### src/rtl/red_led_ctrl.sv
// Register-programmed sequencer for the red LED bank: static, blink and rotate
// chase modes on a prescaled tick, with global PWM dimming and bus readback.
module red_led_ctrl #(
  parameter int WIDTH    = 16,
  parameter int PRESCALE = 50000,
  parameter int PWM_BITS = 8
) (
  input  logic             clk,
  input  logic             reset,
  input  logic             we,
  input  logic [1:0]       addr,
  input  logic [15:0]      wdata,
  output logic [15:0]      rdata,
  output logic [WIDTH-1:0] led_out,
  output logic             step
);

  localparam int              PS_W    = (PRESCALE > 1) ? $clog2(PRESCALE) : 1;
  localparam logic [PS_W-1:0] PS_LAST = PS_W'(PRESCALE - 1);

  localparam logic [1:0] MODE_STATIC = 2'd0;
  localparam logic [1:0] MODE_BLINK  = 2'd1;
  localparam logic [1:0] MODE_ROTL   = 2'd2;
  localparam logic [1:0] MODE_ROTR   = 2'd3;

  localparam logic [1:0] ADDR_PATTERN = 2'd0;
  localparam logic [1:0] ADDR_MODE    = 2'd1;
  localparam logic [1:0] ADDR_PERIOD  = 2'd2;
  localparam logic [1:0] ADDR_DUTY    = 2'd3;

  logic [WIDTH-1:0]    pattern_q, pattern_d;
  logic [WIDTH-1:0]    work_q, work_d;
  logic [1:0]          mode_q, mode_d;
  logic [15:0]         period_q, period_d;
  logic [PWM_BITS-1:0] duty_q, duty_d;
  logic                phase_q, phase_d;
  logic [PS_W-1:0]     prescale_cnt_q, prescale_cnt_d;
  logic [15:0]         step_cnt_q, step_cnt_d;
  logic [PWM_BITS-1:0] pwm_cnt_q, pwm_cnt_d;
  logic [WIDTH-1:0]    led_q, led_d;
  logic [15:0]         rdata_q, rdata_d;
  logic                step_q, step_d;

  logic        tick;
  logic [15:0] period_eff;
  logic [16:0] step_cnt_inc;
  logic        step_event;
  logic        pwm_on;

  assign tick         = (prescale_cnt_q == PS_LAST);
  assign period_eff   = (period_q == 16'd0) ? 16'd1 : period_q;
  assign step_cnt_inc = {1'b0, step_cnt_q} + 17'd1;
  // A bus write in the same cycle always pre-empts the step.
  assign step_event   = tick && !we && (step_cnt_inc >= {1'b0, period_eff});

  // State register
  always_ff @(posedge clk or negedge reset) begin
    if (!reset) begin
      pattern_q      <= '0;
      work_q         <= '0;
      mode_q         <= MODE_STATIC;
      period_q       <= 16'd1;
      duty_q         <= '1;
      phase_q        <= 1'b1;
      prescale_cnt_q <= '0;
      step_cnt_q     <= '0;
      pwm_cnt_q      <= '0;
      led_q          <= '0;
      rdata_q        <= '0;
      step_q         <= 1'b0;
    end else begin
      pattern_q      <= pattern_d;
      work_q         <= work_d;
      mode_q         <= mode_d;
      period_q       <= period_d;
      duty_q         <= duty_d;
      phase_q        <= phase_d;
      prescale_cnt_q <= prescale_cnt_d;
      step_cnt_q     <= step_cnt_d;
      pwm_cnt_q      <= pwm_cnt_d;
      led_q          <= led_d;
      rdata_q        <= rdata_d;
      step_q         <= step_d;
    end
  end

  // Next-state: free-running counters, register writes and step sequencing
  always_comb begin
    pattern_d      = pattern_q;
    work_d         = work_q;
    mode_d         = mode_q;
    period_d       = period_q;
    duty_d         = duty_q;
    phase_d        = phase_q;
    step_cnt_d     = step_cnt_q;
    prescale_cnt_d = tick ? '0 : prescale_cnt_q + PS_W'(1);
    pwm_cnt_d      = pwm_cnt_q + PWM_BITS'(1);

    if (we) begin
      case (addr)
        ADDR_PATTERN: begin
          pattern_d  = WIDTH'(wdata);
          work_d     = WIDTH'(wdata);
          phase_d    = 1'b1;
          step_cnt_d = '0;
        end
        ADDR_MODE: begin
          mode_d     = wdata[1:0];
          work_d     = pattern_q;
          phase_d    = 1'b1;
          step_cnt_d = '0;
        end
        ADDR_PERIOD: begin
          period_d   = wdata;
          step_cnt_d = '0;
        end
        default: begin
          duty_d = wdata[PWM_BITS-1:0];
        end
      endcase
    end else if (tick) begin
      if (step_event) begin
        step_cnt_d = '0;
        case (mode_q)
          MODE_BLINK: phase_d = !phase_q;
          MODE_ROTL:  work_d  = {work_q[WIDTH-2:0], work_q[WIDTH-1]};
          MODE_ROTR:  work_d  = {work_q[0], work_q[WIDTH-1:1]};
          default:    work_d  = work_q;
        endcase
      end else begin
        step_cnt_d = step_cnt_inc[15:0];
      end
    end
  end

  // Outputs: dimmed LED drive, step pulse and readback mux
  always_comb begin
    pwm_on = (duty_q == '1) || (pwm_cnt_q < duty_q);
    led_d  = '0;
    if (!(mode_q == MODE_BLINK && !phase_q) && pwm_on) begin
      led_d = work_q;
    end
    step_d = step_event;
    case (addr)
      ADDR_PATTERN: rdata_d = 16'(pattern_q);
      ADDR_MODE:    rdata_d = {14'd0, mode_q};
      ADDR_PERIOD:  rdata_d = period_q;
      default:      rdata_d = 16'(duty_q);
    endcase
  end

  assign led_out = led_q;
  assign rdata   = rdata_q;
  assign step    = step_q;

endmodule

### config.mk
export PLATFORM = asap7
export DESIGN_NAME = red_led_ctrl
export DESIGN_NICKNAME = d
export VERILOG_FILES = /design/src/rtl/red_led_ctrl.sv
export SDC_FILE = /design/constraint.sdc
export NUM_CORES = 1
export LEC_CHECK = 0
export ABC_AREA = 1
export BUFFER_PORTS_ARGS = -buffer_cell BUFx3_ASAP7_75t_R
export CAP_MARGIN = 5
export CORE_MARGIN = 1.2
export CORE_UTILIZATION = 40
export CORNER = BC
export CTS_CLUSTER_DIAMETER = 20
export CTS_CLUSTER_SIZE = 30
export DETAILED_ROUTE_END_ITERATION = 7
export SLEW_MARGIN = 20
export SYNTH_ARGS = -nofsm -noshare
export SYNTH_HDL_FRONTEND = slang
export SYNTH_SLANG_ARGS = --single-unit
### constraint.sdc
# times in ps, capacitances in fF
create_clock -name clk -period 382 [get_ports clk]
set_input_delay 57.3 -clock clk [delete_from_list [all_inputs] [get_ports clk]]
set_output_delay 57.3 -clock clk [all_outputs]
set_load 3 [all_outputs]
### asap7_excerpts/config.mk
# Excerpt of asap7/config.mk
# A value set with ?= is a default, which the design's own settings replace.
export DONT_USE_CELLS          = *x1p*_ASAP7* *xp*_ASAP7*
export DONT_USE_CELLS          += SDF* ICG*
export IO_PLACER_H             ?= M4
export IO_PLACER_V             ?= M5
export PLACE_DENSITY ?= 0.60
export MIN_ROUTING_LAYER       ?= M2
export MIN_CLK_ROUTING_LAYER   ?= M4
export MAX_ROUTING_LAYER       ?= M7
### asap7_excerpts/tech.lef
# Excerpt of asap7/lef/asap7_tech_1x_201209.lef
LAYER M1
  TYPE ROUTING ;
  DIRECTION VERTICAL ;
  PITCH 0.036 ;
  WIDTH 0.018 ;
END M1
LAYER M2
  TYPE ROUTING ;
  DIRECTION HORIZONTAL ;
  WIDTH 0.018 ;
  PITCH 0.045 0.036 ;
END M2
LAYER M3
  TYPE ROUTING ;
  DIRECTION VERTICAL ;
  PITCH 0.036 ;
  WIDTH 0.018 ;
END M3
LAYER M4
  TYPE ROUTING ;
  DIRECTION HORIZONTAL ;
  PITCH 0.048 ;
  WIDTH 0.024 ;
END M4
LAYER M5
  TYPE ROUTING ;
  DIRECTION VERTICAL ;
  PITCH 0.048 ;
  WIDTH 0.024 ;
END M5
LAYER M6
  TYPE ROUTING ;
  DIRECTION HORIZONTAL ;
  PITCH 0.064 ;
  WIDTH 0.032 ;
END M6
LAYER M7
  TYPE ROUTING ;
  DIRECTION VERTICAL ;
  PITCH 0.064 ;
  WIDTH 0.032 ;
  TYPE ROUTING ;
  DIRECTION VERTICAL ;
END M7
# Excerpt of asap7/lef/asap7sc7p5t_28_R_1x_220121a.lef
SITE asap7sc7p5t
  CLASS CORE ;
  SIZE 0.054 BY 0.270 ;
END asap7sc7p5t
### asap7_excerpts/setRC.tcl
# Excerpt of asap7/setRC.tcl
# Resistance in kohm and capacitance in fF, per um of wire. Final timing uses extracted values instead.
set_layer_rc -layer M2 -resistance 4.62311E-02 -capacitance 1.84542E-01
set_layer_rc -layer M3 -resistance 3.63251E-02 -capacitance 1.53955E-01
set_layer_rc -layer M4 -resistance 2.03083E-02 -capacitance 1.89434E-01
set_layer_rc -layer M5 -resistance 1.93005E-02 -capacitance 1.71593E-01
set_layer_rc -layer M6 -resistance 1.18619E-02 -capacitance 1.76146E-01
set_layer_rc -layer M7 -resistance 1.25311E-02 -capacitance 1.47030E-01
set_wire_rc -signal -resistance 3.23151E-02 -capacitance 1.73323E-01
set_wire_rc -clock -resistance 5.13971E-02 -capacitance 1.44549E-01
### asap7_excerpts/cells.lib
/* Parts of the Liberty data used for synthesis and timing (excerpt, values as in the source).
   Cells: for some kinds of gate, the type with the most total area after synthesis (run 1). Some
   cells of the worst setup path after synthesis (run 1) are included. Delay tables are given for
   some arcs of that path, cut to the rows and columns near its slews and loads. Further tables are
   examples, with their first few index points only. All files have the units and conditions of the
   first. Other cells, attributes and tables are omitted. */
/* asap7/lib/NLDM/asap7sc7p5t_AO_RVT_FF_nldm_211120.lib.gz */
library (asap7sc7p5t_AO_RVT_FF_nldm_211120) {
  delay_model : table_lookup;
  capacitive_load_unit (1,ff);
  leakage_power_unit : "1pW";
  time_unit : "1ps";
  voltage_unit : "1V";
  nom_temperature : 0;
  nom_voltage : 0.77;
  operating_conditions (PVT_0P77V_0C) {
    process : 1;
    temperature : 0;
    voltage : 0.77;
  }
  lu_table_template (delay_template_7x7_x1) {
    variable_1 : input_net_transition;
    variable_2 : total_output_net_capacitance;
  }
  power_lut_template (power_template_7x7_x1) {
    variable_1 : input_transition_time;
    variable_2 : total_output_net_capacitance;
  }
  cell (AO21x1_ASAP7_75t_R) {
    area : 0.08748;
    leakage_power () {
      value : 82.0151;
    }
    pin (Y) {
      direction : output;
      function : "(A1 * A2) + (B)";
      max_capacitance : 46.08;
      internal_power () {
        related_pin : "B";
        when : "(!A1 * !A2)";
        rise_power (power_template_7x7_x1) {
          index_1 ("5, 10, 20");
          index_2 ("0.72, 1.44");
          values ( \
            "0.124563, 0.130423", \
            "0.118582, 0.123404", \
            "0.11508, 0.119451" \
          );
        }
      }
    }
    pin (A1) {
      direction : input;
      capacitance : 0.620008;
    }
    pin (A2) {
      direction : input;
      capacitance : 0.634173;
    }
    pin (B) {
      direction : input;
      capacitance : 0.634463;
    }
  }
  cell (AOI21x1_ASAP7_75t_R) {
    area : 0.11664;
    pin (Y) {
      direction : output;
      function : "(!A1 * !B) + (!A2 * !B)";
      max_capacitance : 23.04;
      timing () {
        related_pin : "A2";
        timing_sense : negative_unate;
        timing_type : combinational;
        cell_rise (delay_template_7x7_x1) {
          index_1 ("20, 40");
          index_2 ("2.88, 5.76, 11.52, 23.04");
          values ( \
            "16.7629, 24.143, 38.7732, 67.8957", \
            "20.4805, 28.7235, 43.594, 72.5818" \
          );
        }
      }
    }
    pin (A1) {
      direction : input;
      capacitance : 1.23979;
    }
    pin (A2) {
      direction : input;
      capacitance : 1.08977;
    }
    pin (B) {
      direction : input;
      capacitance : 1.24162;
    }
  }
}
/* asap7/lib/NLDM/asap7sc7p5t_INVBUF_RVT_FF_nldm_220122.lib.gz */
library (asap7sc7p5t_INVBUF_RVT_FF_nldm_211120) {
  lu_table_template (delay_template_7x7_x1) {
    variable_1 : input_net_transition;
    variable_2 : total_output_net_capacitance;
  }
  cell (BUFx12f_ASAP7_75t_R) {
    area : 0.26244;
    pin (Y) {
      direction : output;
      function : "A";
      max_capacitance : 368.64;
      timing () {
        related_pin : "A";
        timing_sense : positive_unate;
        timing_type : combinational;
        cell_rise (delay_template_7x7_x1) {
          index_1 ("40, 80");
          index_2 ("5.76, 11.52, 23.04");
          values ( \
            "19.1883, 21.0962, 24.3763", \
            "23.5832, 25.5927, 28.9187" \
          );
        }
      }
    }
    pin (A) {
      direction : input;
      capacitance : 2.60175;
    }
  }
}
/* asap7/lib/NLDM/asap7sc7p5t_OA_RVT_FF_nldm_211120.lib.gz */
library (asap7sc7p5t_OA_RVT_FF_nldm_211120) {
  lu_table_template (delay_template_7x7_x1) {
    variable_1 : input_net_transition;
    variable_2 : total_output_net_capacitance;
  }
  cell (OAI21x1_ASAP7_75t_R) {
    area : 0.11664;
    pin (Y) {
      direction : output;
      function : "(!A1 * !A2) + (!B)";
      max_capacitance : 46.08;
      timing () {
        related_pin : "A1";
        timing_sense : negative_unate;
        timing_type : combinational;
        cell_fall (delay_template_7x7_x1) {
          index_1 ("5, 10, 20");
          index_2 ("2.88, 5.76");
          values ( \
            "10.2493, 16.0363", \
            "11.2231, 17.0461", \
            "12.9308, 18.9553" \
          );
        }
      }
    }
    pin (A1) {
      direction : input;
      capacitance : 1.23921;
    }
    pin (A2) {
      direction : input;
      capacitance : 1.07892;
    }
    pin (B) {
      direction : input;
      capacitance : 1.37889;
    }
  }
}
/* asap7/lib/NLDM/asap7sc7p5t_SIMPLE_RVT_FF_nldm_211120.lib.gz */
library (asap7sc7p5t_SIMPLE_RVT_FF_nldm_250407) {
  lu_table_template (delay_template_7x7) {
    variable_1 : input_net_transition;
    variable_2 : total_output_net_capacitance;
  }
  cell (NAND2x1_ASAP7_75t_R) {
    area : 0.08748;
    cell_leakage_power : 73.0228;
    leakage_power () {
      value : 73.0228;
    }
    pin (Y) {
      direction : output;
      function : "(!A) + (!B)";
      max_capacitance : 46.08;
      timing () {
        related_pin : "B";
        timing_sense : negative_unate;
        timing_type : combinational;
        cell_rise (delay_template_7x7) {
          index_1 ("10, 20, 40");
          index_2 ("1.44, 2.88, 5.76");
          values ( \
            "9.91639, 13.8902, 21.6295", \
            "12.84, 17.2648, 25.0184", \
            "16.99, 22.7989, 31.8865" \
          );
        }
      }
    }
    pin (A) {
      direction : input;
      capacitance : 1.07898;
    }
    pin (B) {
      direction : input;
      capacitance : 1.08055;
    }
  }
  cell (NOR2x1_ASAP7_75t_R) {
    area : 0.08748;
    cell_leakage_power : 45.8729;
    leakage_power () {
      value : 45.8729;
    }
    pin (Y) {
      direction : output;
      function : "(!A * !B)";
      max_capacitance : 46.08;
      timing () {
        related_pin : "B";
        timing_sense : negative_unate;
        timing_type : combinational;
        cell_fall (delay_template_7x7) {
          index_1 ("20, 40, 80");
          index_2 ("1.44, 2.88, 5.76, 11.52");
          values ( \
            "11.4265, 15.6103, 22.5113, 35.9617", \
            "14.5169, 20.0074, 28.5541, 42.3803", \
            "18.6409, 25.8586, 37.1815, 54.4579" \
          );
        }
      }
    }
    pin (A) {
      direction : input;
      capacitance : 1.08944;
    }
    pin (B) {
      direction : input;
      capacitance : 1.10419;
    }
  }
  cell (XOR2x2_ASAP7_75t_R) {
    area : 0.16038;
    pin (Y) {
      direction : output;
      function : "(A * !B) + (!A * B)";
      max_capacitance : 92.16;
      timing () {
        related_pin : "A";
        timing_sense : non_unate;
        timing_type : combinational;
        cell_fall (delay_template_7x7) {
          index_1 ("10, 20, 40");
          index_2 ("1.44, 2.88, 5.76");
          values ( \
            "20.2846, 22.86, 27.0952", \
            "23.4707, 26.0325, 30.2648", \
            "28.8609, 31.5017, 35.8033" \
          );
        }
      }
    }
    pin (A) {
      direction : input;
      capacitance : 0.995826;
    }
    pin (B) {
      direction : input;
      capacitance : 1.08174;
    }
  }
}
/* asap7/lib/NLDM/asap7sc7p5t_SEQ_RVT_FF_nldm_220123.lib */
library (asap7sc7p5t_SEQ_RVT_FF_nldm_220123) {
  lu_table_template (delay_template_7x7) {
    variable_1 : input_net_transition;
    variable_2 : total_output_net_capacitance;
  }
  power_lut_template (passive_power_template_7x1) {
    variable_1 : input_transition_time;
  }
  cell (DFFASRHQNx1_ASAP7_75t_R) {
    area : 0.37908;
    leakage_power () {
      value : 190.671;
    }
    pin (QN) {
      direction : output;
      function : "IQN";
      max_capacitance : 46.08;
      timing () {
        related_pin : "CLK";
        timing_sense : non_unate;
        timing_type : rising_edge;
        cell_rise (delay_template_7x7) {
          index_1 ("5, 10, 20");
          index_2 ("2.88, 5.76");
          values ( \
            "46.3054, 55.9834", \
            "47.8334, 57.5094", \
            "50.5411, 60.2201" \
          );
        }
      }
    }
    pin (CLK) {
      direction : input;
      capacitance : 0.503152;
      internal_power () {
        when : "(!D * !RESETN * !SETN * !QN)";
        rise_power (passive_power_template_7x1) {
          index_1 ("5, 10");
          values ( \
            "0.3345, 0.32966" \
          );
        }
      }
    }
    pin (D) {
      direction : input;
      capacitance : 0.623429;
    }
    pin (RESETN) {
      direction : input;
      capacitance : 0.802909;
    }
    pin (SETN) {
      direction : input;
      capacitance : 1.16446;
    }
    ff (IQN,IQNN) {
      clear : "!SETN";
      clocked_on : "CLK";
      next_state : "!D";
      preset : "!RESETN";
    }
  }
}
### Cells and area after synthesis (run 1), for the excerpt's cell types

Cells by type:

| library cell | number | total area (µm²) |
|---|---|---|
| DFFASRHQNx1 | 132 | 50.039 |
| AO21x1 | 108 | 9.448 |
| NOR2x1 | 103 | 9.010 |
| NAND2x1 | 93 | 8.136 |
| XOR2x2 | 30 | 4.811 |
| OAI21x1 | 32 | 3.732 |
| AOI21x1 | 22 | 2.566 |
| BUFx12f | 1 | 0.262 |
| types not in the excerpt (26) | 370 | 30.982 |
| total | 891 | 118.987 |

### Worst setup path after synthesis (run 1), arc by arc

Ideal clock, no wire load.

| start of the path | value |
|---|---|
| path kind | flip-flop to flip-flop |
| launch clock arrival | 0.0 ps |

Arcs:

| library cell | arc | edge in and out | input transition (ps) | fanout | output load (fF) | cell delay (ps) | output arrival (ps) |
|---|---|---|---|---|---|---|---|
| DFFASRHQNx1 | CLK->QN | rise->rise | 0.0 | 4 | 5.46 | 53.5 | 53.5 |
| NOR2x2 | A->Y | rise->fall | 42.1 | 4 | 4.42 | 19.8 | 73.3 |
| NAND2x1 | B->Y | fall->rise | 22.7 | 4 | 5.07 | 24.0 | 97.3 |
| NOR2x1 | B->Y | rise->fall | 37.1 | 2 | 3.28 | 20.5 | 117.8 |
| NAND2x2 | A->Y | fall->rise | 24.6 | 5 | 6.03 | 20.5 | 138.4 |
| NOR2x1 | B->Y | rise->fall | 26.1 | 2 | 3.20 | 17.8 | 156.2 |
| NOR2x2 | A->Y | fall->rise | 22.8 | 4 | 4.02 | 14.1 | 170.2 |
| XOR2x2 | A->Y | rise->fall | 17.6 | 1 | 1.40 | 22.6 | 192.9 |
| NOR3x1 | B->Y | fall->rise | 8.5 | 2 | 2.46 | 13.7 | 206.6 |
| OAI21x1 | B->Y | rise->fall | 20.7 | 3 | 3.61 | 16.9 | 223.5 |
| INVx2 | A->Y | fall->rise | 22.8 | 1 | 1.24 | 8.2 | 231.7 |
| OAI21x1 | A1->Y | rise->fall | 9.6 | 3 | 3.26 | 11.9 | 243.6 |
| AOI21x1 | A2->Y | fall->rise | 20.6 | 7 | 9.08 | 32.7 | 276.3 |
| BUFx12f | A->Y | rise->rise | 57.4 | 10 | 22.18 | 26.1 | 302.4 |
| NAND2x2 | B->Y | rise->fall | 17.7 | 1 | 2.22 | 8.6 | 311.0 |
| NAND2x2 | B->Y | fall->rise | 10.9 | 1 | 0.62 | 6.9 | 317.9 |

| end of the path | value |
|---|---|
| arrival time | 317.9 ps |
| required time | 367.1 ps |
| path slack | 49.2 ps |

==> flow_summary.ini, run 1 <==
[clock_tree]
cts_setup_buffers = 0
cts_resized = 0
cts_root_buf = BUFx4
cts_hold_buf = 0
clk_pin_slew_ps = 12
clk_path_buf_depth = 2
cts_tree = built
cts_buffers = 17
cts.sinks = 132
clock_latency_ps = 66
cts_max_level = 4

[place]
port_buffers = 53
placed_cells = 1184
dp_hpwl_um = 1750
pre_cts_ws_ps = 34.9
gp_congestion = 0.556
place_area_sq_um = 132

[die]
dieArea_sq_um = 386
die_y_um = 19.6
coreArea_sq_um = 292
dieWidth_um = 19.6
initial_utilization_pct = 40.7
io_pins = 54
rows = 63

[sta]
finClkSkew_ps = 5.91
finalCriticalPeriod_ps = 348
finalWorstSetupSlack_ps = 33.6
worst_slew_pin_slew_ps = 223
fmax_mhz = 2870
slew_headroom_pct = 30.2
min_period_over_period_pct = 91.2
whs_ps = 5.99
drv_slew = 0
setup-tns-final_ps = 0
hold_viol = 0
setup_viol = 0
rsz0062_at_grt = no

[status]
status = completed

[yosys]
netlist_area_sq_um = 119
synth-seq-cells = 132
ys_warn_count = 1
synth_cell_type_count = 34
yosysSeqAreaShare_pct = 42.1
syn_area_per_cell_sq_um = 0.134
synthCells = 891

[pwr]
p_leak_nw = 65.4
ir_worst_vdd_v = 0.00360
p_per_area_mw_per_mm2 = 11000
power_mw = 1.50

[critical_path]
worstSetupPathType = register to register
critPathMaxFanout = 11
cp-end-kind = register
arrival_ps = 397
r2r_slack_ps = 34
startpoint_type = register
critPathRequiredTime_ps = 431

[route]
drtIter0Drc = 121
vias = 7825
wl_per_cell_um = 1.89
wirelength_um = 2300
top_layer = M5
wl_m2_um = 965
wl_m4_um = 129
dr_wl_m3_um = 1150
ant_nets = 0
drc = 0
viasPerCell = 6.44
drtPass1Iterations = 3

[cells_and_area]
drive_gt1_share_pct = 19.7
final_area_sq_um = 137
mostFrequentLayoutCells = INVx1 (167), DFFASRHQNx1 (132), TIEHIx1 (132), AO21x1 (108), NOR2x1 (103)
utilization_pct = 46.8
nNetsFinal = 1098
fin_cells = 1215
syn2layout_area_growth_pct = 14.8
nFillCells = 1567
antenna-diode-count = 0
layout_commonest_cell = INVx1

[grt]
grt.total_usage_pct = 7.55
grt_pass1_wl_um = 3710
grt_max_degree = 71
grt_pass1_vias = 7237
gr-total-overflow = 0

[min_path]
min_path_type = input port to register

[run]
max_cap_violations = 0
[cell type report]
type / instances / area (sq um) / share of cell area, %
Inverter: 169 / 7.42 / 5.43
Multi-Input combinational cell: 559 / 59.0 / 43.2
Timing Repair Buffer: 66 / 5.89 / 4.31
Clock inverter: 11 / 0.919 / 0.672
Sequential cell: 132 / 50.0 / 36.6
Clock buffer: 20 / 3.91 / 2.86
Tie cell: 132 / 5.77 / 4.23
Tap cell: 126 / 3.67 / 2.69
[state kept, by name, summed over array words and instances, names as in the netlist, 16 cells and up]
| name | cells |
|---|---|
| period_q | 16 |
| prescale_cnt_q | 16 |
| pattern_q | 16 |
| rdata | 16 |
| step_cnt_q | 16 |
| work_q | 16 |
| led_out | 16 |
[power by group]
part	internal [mW]	switching, mW
logic	0.188	0.253
registers	0.479	0.0484
clock network	0.303	0.228
total	0.969	0.529
[Yosys cell counts]
| cell | number | area, sq um |
|---|---|---|
| INVx1 | 167 | 7.30 |
| DFFASRHQNx1 | 132 | 50.0 |
| AO21x1 | 108 | 9.45 |
| NOR2x1 | 103 | 9.01 |
| NAND2x1 | 93 | 8.14 |
| OAI21x1 | 32 | 3.73 |
| XOR2x2 | 30 | 4.81 |
| AND2x2 | 29 | 2.54 |
| BUFx2 | 25 | 1.82 |
| NAND2x2 | 24 | 3.50 |
| AOI21x1 | 22 | 2.57 |
| OA21x2 | 19 | 1.94 |
| AO22x1 | 17 | 2.23 |
| AND3x1 | 15 | 1.31 |
| NAND3x1 | 15 | 2.41 |
| OAI22x1 | 11 | 1.60 |
| NOR2x2 | 10 | 1.46 |
| NOR3x1 | 7 | 1.12 |
| AND4x1 | 6 | 0.612 |
| AND5x1 | 4 | 0.467 |
| AOI22x1 | 4 | 0.583 |
| AO221x1 | 3 | 0.437 |
| BUFx3 | 3 | 0.262 |
| INVx2 | 2 | 0.117 |
| BUFx12f | 1 | 0.262 |
| BUFx6f | 1 | 0.146 |
| NAND3x2 | 1 | 0.292 |
| OA211x2 | 1 | 0.117 |
| OA22x2 | 1 | 0.146 |
| OR3x1 | 1 | 0.0875 |
| OR4x1 | 1 | 0.102 |
| TIEHIx1 | 1 | 0.0437 |
| XNOR2x2 | 1 | 0.160 |
| XOR2x1 | 1 | 0.175 |
[final timing paths]
check / from / to / cells after the start
min in group asynchronous: reset / rdata[3]$_DFF_PN0_ / 1
max in group asynchronous: reset / step_cnt_q[12]$_DFFE_PN0P_ / 2
worst min-delay path: wdata[4] / duty_q[4]$_DFFE_PN1P_ / 2
worst min register to register: prescale_cnt_q[0]$_DFF_PN0_ / prescale_cnt_q[0]$_DFF_PN0_ / 0
worst max register to register: step_cnt_q[0]$_DFFE_PN0P_ / work_q[4]$_DFFE_PN0P_ / 15
worst max-delay path: step_cnt_q[0]$_DFFE_PN0P_ / work_q[4]$_DFFE_PN0P_ / 15
[critical path: stages, from the launching register on]
cell,delay [ps]
DFFASRHQNx1,61
NOR2x2,27
NAND2x2,19
NOR2x2,19
NAND2x2,21
NOR2x1,19
NOR2x2,15
XOR2x2,23
NOR3x1,14
OAI21x1,18
INVx2,8
OAI21x1,13
AOI21x1,15
BUFx3,31
NAND2x1,11
NAND2x1,9
[metal layers]
metal | track usage [%] | vias up
M1 | - | 3043
M2 | 17.8 | 4435
M3 | 15.2 | 286
M4 | 1.90 | 61
M5 | 1.99 | 0
M6 | 0 | 0
M7 | 0 | -
[kinds of logic (layout without fill, tap and decap cells)]
family | after synthesis | count (layout) | synth area share [%]
AO/OA/AOI/OAI | 218 | 218 | 19.2
XOR/XNOR | 32 | 32 | 4.33
buffers and inverters | 199 | 266 | 8.33
flip-flops | 132 | 132 | 42.1
other | 1 | 132 | 0.0368
AND/OR/NAND/NOR | 309 | 309 | 26.1
No activity file was read; power rests on OpenSTA's default activity.
==> run 2: changes to the inputs <==
--- a/config.mk
+++ b/config.mk
@@ -14,6 +14,7 @@
 export CTS_CLUSTER_DIAMETER = 20
 export CTS_CLUSTER_SIZE = 30
 export DETAILED_ROUTE_END_ITERATION = 7
+export GPL_ROUTABILITY_DRIVEN = 0
 export SLEW_MARGIN = 20
 export SYNTH_ARGS = -nofsm -noshare
 export SYNTH_HDL_FRONTEND = slang
==> constraint.sdc (replaced) <==
# times in ps, capacitances in fF
create_clock -name clk -period 330 [get_ports clk]
set_input_delay 49.5 -clock clk [delete_from_list [all_inputs] [get_ports clk]]
set_output_delay 49.5 -clock clk [all_outputs]
set_load 3 [all_outputs]
==> run 2 against run 1 <==
  * Fmax rose by 9.3%
  * Clock skew shrank 1.4 ps
  * Critical path type unchanged
  * Register-to-register slack worse by 22 ps
  * Setup slack got worse by 22 ps
  * Worst hold slack worse by 2.5 ps
  * First-iteration DRC count grew 38%
  * Sequential power rose by 15%
  * Utilization up 0.96 points
  * Highest routed layer unchanged
  * Cell count is 2.2% higher
  * Count of clock-buffer cells in the layout up 8
  * Wire length up 1.6%
==> flow_summary.ini, run 2 (synthesis results as in run 1) <==
[status]
status = completed

[die]
rows = 63
initial_utilization_pct = 40.7
coreArea_sq_um = 292
dieArea_sq_um = 386
io_pins = 54
die_y_um = 19.6
dieWidth_um = 19.6

[grt]
grt_pass1_wl_um = 3770
grt.total_usage_pct = 7.68
gr-total-overflow = 0
grt_max_degree = 58
grt_pass1_vias = 7334

[critical_path]
cp-end-kind = register
cp_top_family = simple AND/OR/NAND/NOR gates
path_buf_inv = 2
worstSetupPathType = register to register
critical-path-max-stage-delay_ps = 48
startpoint_type = register
arrival_ps = 366
crit_top_cell = NAND2x1
critPathRequiredTime_ps = 378
critPathMaxFanout = 16
crit_chain = NOR2x2, NAND3x2, BUFx3, OAI21x1, NAND2x1, XOR2x2, NAND2x1, NOR2x1, NAND2x1, NOR2x1, AOI21x1, AOI21x1, OAI21x1, BUFx6f, NAND2x1, NAND2x2
crit_slowest_cell = DFFASRHQNx1

[place]
port_buffers = 53
dp_hpwl_um = 1780
place_area_sq_um = 133

[clock_tree]
cts_tree = built
cts_buffers = 17
clk_path_buf_depth = 2
cts_max_level = 4
clock_latency_ps = 64
clk_pin_slew_ps = 11
cts.sinks = 132
cts_root_buf = BUFx4

[cells_and_area]
layout_commonest_cell = INVx1
mostFrequentLayoutCells = INVx1 (167), DFFASRHQNx1 (132), TIEHIx1 (132), AO21x1 (108), NOR2x1 (103)
antenna-diode-count = 0
nNetsFinal = 1126
drive_gt1_share_pct = 21.8
syn2layout_area_growth_pct = 17.2
utilization_pct = 47.7
final_area_sq_um = 139

[sta]
worst_slew_pin_slew_ps = 168
setup_viol = 0
drv_slew = 0
fmax_mhz = 3140
min_period_over_period_pct = 96.5
slew_headroom_pct = 47.6
hold_viol = 0
finClkSkew_ps = 4.49
setup-tns-final_ps = 0
whs_ps = 3.54
finalCriticalPeriod_ps = 319
rsz0062_at_grt = no

[pwr]
p_leak_nw = 69.2
p_per_area_mw_per_mm2 = 12700
ir_worst_vdd_v = 0.00389
power_mw = 1.77

[route]
vias = 7972
drc = 0
drtPass1Iterations = 4
ant_nets = 0
drtIter0Drc = 167
wl_per_cell_um = 1.88
wirelength_um = 2340
viasPerCell = 6.42

[min_path]
min_path_type = input port to register

[run]
max_cap_violations = 0
==> run 2: worst paths after layout <==
path,from,end,slack [ps],cells past startpoint
worst max-delay path,step_cnt_q[1]$_DFFE_PN0P_,work_q[6]$_DFFE_PN0P_,11,16
worst min-delay path,wdata[4],duty_q[4]$_DFFE_PN1P_,4,2
worst max register to register,step_cnt_q[1]$_DFFE_PN0P_,work_q[6]$_DFFE_PN0P_,11,16
worst min register to register,prescale_cnt_q[0]$_DFF_PN0_,prescale_cnt_q[0]$_DFF_PN0_,36,0
max in group asynchronous,reset,pattern_q[0]$_DFFE_PN0P_,218,2
min in group asynchronous,reset,rdata[6]$_DFF_PN0_,4,1
==> run 2: final cells by class <==
cell class | count | area [sq um]
Clock buffer | 28 | 4.90
Clock inverter | 2 | 0.160
Fill cell | 1575 | 153
Inverter | 169 | 7.42
Multi-Input combinational cell | 559 | 59.0
Sequential cell | 132 | 50.0
Tap cell | 126 | 3.67
Tie cell | 132 | 5.77
Timing Repair Buffer | 94 | 8.40
==> run 2: repair_timing <==
item / 4_1_cts / 5_1_grt
setup buffers: 0 / 6
hold buffers: 4 / 2
setup endpoints to repair: 0 / 25
gates resized for setup: 0 / 4
hold endpoints to repair: 4 / 2
==> run 2: report_power, final <==
group | total (mW) | switching (mW) | internal, mW
Clock | 0.639 | 0.236 | 0.403
Combinational | 0.520 | 0.298 | 0.222
Sequential | 0.608 | 0.0536 | 0.554
==> run 2: metal layers <==
metal / vias to the layer above / routed length (um) / part of all wire (%) / track usage, %
M1: 3098 / - / - / -
M2: 4485 / 974 / 42 / 18.2
M3: 334 / 1160 / 50 / 15.5
M4: 55 / 146 / 6.3 / 2.02
M5: 0 / 55 / 2.4 / 1.71
M6: 0 / 0 / 0 / 0
M7: - / 0 / 0 / 0
==> run 2: worst reg2reg max path, stage delays in order (launching register included) <==
cell and delay (ps):
DFFASRHQNx1 48, NOR2x2 21, NAND3x2 26, BUFx3 22
OAI21x1 12, NAND2x1 19, XOR2x2 26, NAND2x1 10
NOR2x1 9, NAND2x1 12, NOR2x1 11, AOI21x1 14
AOI21x1 11, OAI21x1 13, BUFx6f 21, NAND2x1 19
NAND2x2 11
==> run 2: per-stage QoR <==
stage	instances	worst slack (ps)
2_1_floorplan	1022	1.17
3_3_place_gp	1200	8.47
3_5_place_dp	1200	4.26
4_1_cts	1234	2.15
5_1_grt	1242	1.12
6_report	1242	11.4
==> run 3: changes to the inputs <==
--- a/config.mk
+++ b/config.mk
@@ -6,7 +6,7 @@
 export NUM_CORES = 1
 export LEC_CHECK = 0
 export ABC_AREA = 1
-export BUFFER_PORTS_ARGS = -buffer_cell BUFx3_ASAP7_75t_R
+export BUFFER_PORTS_ARGS = -buffer_cell BUFx2_ASAP7_75t_R
 export CAP_MARGIN = 5
 export CORE_MARGIN = 1.2
 export CORE_UTILIZATION = 40
@@ -15,6 +15,7 @@
 export CTS_CLUSTER_SIZE = 30
 export DETAILED_ROUTE_END_ITERATION = 7
 export GPL_ROUTABILITY_DRIVEN = 0
+export REMOVE_ABC_BUFFERS = 1
 export SLEW_MARGIN = 20
 export SYNTH_ARGS = -nofsm -noshare
 export SYNTH_HDL_FRONTEND = slang
==> run 3 against run 2 <==
  * Die area unchanged
  * Wire length rose by 0.81%
  * Sequential power about the same
  * Utilization is 0.090 points lower
  * Clock skew is 2.1 ps higher
  * Global-route usage fell by 0.062 points
  * Worst hold slack improved by 6.8 ps
  * Register-to-register slack gained 2 ps
  * Combinational power fell by 3%
  * Setup slack better by 1.9 ps
  * Flip-flop and latch count unchanged
  * Cell count is essentially flat
  * Critical endpoint is now work_q[3]$_DFFE_PN0P_
==> flow_summary.ini, run 3 (synthesis results as in run 1) <==
[status]
status = completed

[die]
initial_utilization_pct = 40.7
rows = 63
coreArea_sq_um = 292
io_pins = 54
dieArea_sq_um = 386
die_y_um = 19.6
dieWidth_um = 19.6

[route]
ant_nets = 0
drtPass1Iterations = 3
drc = 0
wirelength_um = 2360
wl_per_cell_um = 1.89
drtIter0Drc = 135
vias = 7979
viasPerCell = 6.42

[grt]
grt_max_degree = 76
grt.total_usage_pct = 7.61
grt_pass1_vias = 7272
grt_pass1_wl_um = 3730
gr-total-overflow = 0

[sta]
drv_slew = 0
slew_headroom_pct = 29.3
min_period_over_period_pct = 96.0
rsz0062_at_grt = no
finClkSkew_ps = 6.60
whs_ps = 10.3
finalWorstSetupSlack_ps = 13.3
finalCriticalPeriod_ps = 317
worst_slew_pin_slew_ps = 226
fmax_mhz = 3160
hold_viol = 0
setup_viol = 0

[critical_path]
critPathRequiredTime_ps = 378
startpoint_type = register
worstSetupPathType = register to register
cp-end-kind = register
arrival_ps = 365
critPathMaxFanout = 16

[run]
max_cap_violations = 0

[place]
port_buffers = 53
dp_hpwl_um = 1780
pre_cts_ws_ps = 9.73

[pwr]
power_mw = 1.81
p_per_area_mw_per_mm2 = 13000
ir_worst_vdd_v = 0.00443
p_leak_nw = 68.3

[clock_tree]
cts_tree = built
clk_pin_slew_ps = 12
cts_root_buf = BUFx4
clk_path_buf_depth = 2
clock_latency_ps = 64
cts_buffers = 17
cts_max_level = 4
cts.sinks = 132

[min_path]
min_path_type = input port to asynchronous set/reset pin

[cells_and_area]
layout_commonest_cell = INVx1
antenna-diode-count = 0
mostFrequentLayoutCells = INVx1 (167), DFFASRHQNx1 (132), TIEHIx1 (132), AO21x1 (108), NOR2x1 (103)
nNetsFinal = 1125
drive_gt1_share_pct = 21.8
syn2layout_area_growth_pct = 16.9
-- run 3: layout make-up --
class                      instances  area [sq um]
fill                            1560           153
multi-input combinational        559          59.0
sequential                       132          50.0
timing repair buffer              93          7.61
inverter                         169          7.42
tie                              132          5.77
clock buffer                      24          4.88
tap                              126          3.67
clock inverter                     8         0.700
-- run 3: critical path: stages, from the launching register on --
cell         delay, ps
DFFASRHQNx1         48
NOR2x2              20
NAND2x2             17
NOR2x2              18
NAND2x2             21
NOR2x1              19
NOR2x2              15
XOR2x2              23
NOR3x1              15
OAI21x1             18
INVx2                9
OAI21x1             14
AOI21x1             13
BUFx10              25
NAND2x1             10
NAND2x1              9
-- run 3: power breakdown --
part	switching (mW)	leakage [nW]	internal (mW)
combinational	0.294	48.6	0.211
clock	0.264	5.18	0.429
sequential	0.0550	14.5	0.554
total	0.613	68.3	1.19
-- run 3: per-stage QoR --
stage	cells	setup TNS, ps	cell area (sq um)	util [%]
2_1_floorplan	992	-589	122	-
5_1_grt	1243	0	139	47.6
3_3_place_gp	1198	0	132	45.3
3_5_place_dp	1198	0	132	45.3
4_1_cts	1238	0	139	47.4
6_report	1243	0	139	47.6
-- run 3: routing by layer --
layer  vias to the layer above  wire length (um)  track usage [%]  part of all wire (%)
M7                           -                 0                0                     0
M6                           0                 0                0                     0
M5                           0                52             1.64                   2.2
M4                          56               152             1.91                   6.5
M3                         309              1170             15.3                    50
M2                        4514               976             18.3                    41
M1                        3100                 -                -                     -
-- run 3: path summary, 6_finish.rpt --
| kind | startpoint | to | slack (ps) | depth (start not counted) |
|---|---|---|---|---|
| min | reset | pwm_cnt_q[0]$_DFF_PN0_ | 10 | 1 |
| min reg2reg | prescale_cnt_q[0]$_DFF_PN0_ | prescale_cnt_q[0]$_DFF_PN0_ | 36 | 0 |
| min in group clk | wdata[4] | duty_q[4]$_DFFE_PN1P_ | 13 | 3 |
| max reg2reg | step_cnt_q[0]$_DFFE_PN0P_ | work_q[3]$_DFFE_PN0P_ | 13 | 15 |
| max | step_cnt_q[0]$_DFFE_PN0P_ | work_q[3]$_DFFE_PN0P_ | 13 | 15 |
| max in group asynchronous | reset | pattern_q[9]$_DFFE_PN0P_ | 201 | 2 |
-- run 3: repair_timing --
| action | CTS | global route |
|---|---|---|
| resized for setup | 0 | 2 |
| hold endpoints to repair | 8 | 0 |
| setup buffers | 0 | 5 |
| hold buffers | 8 | 0 |
| setup endpoints to repair | 0 | 24 |
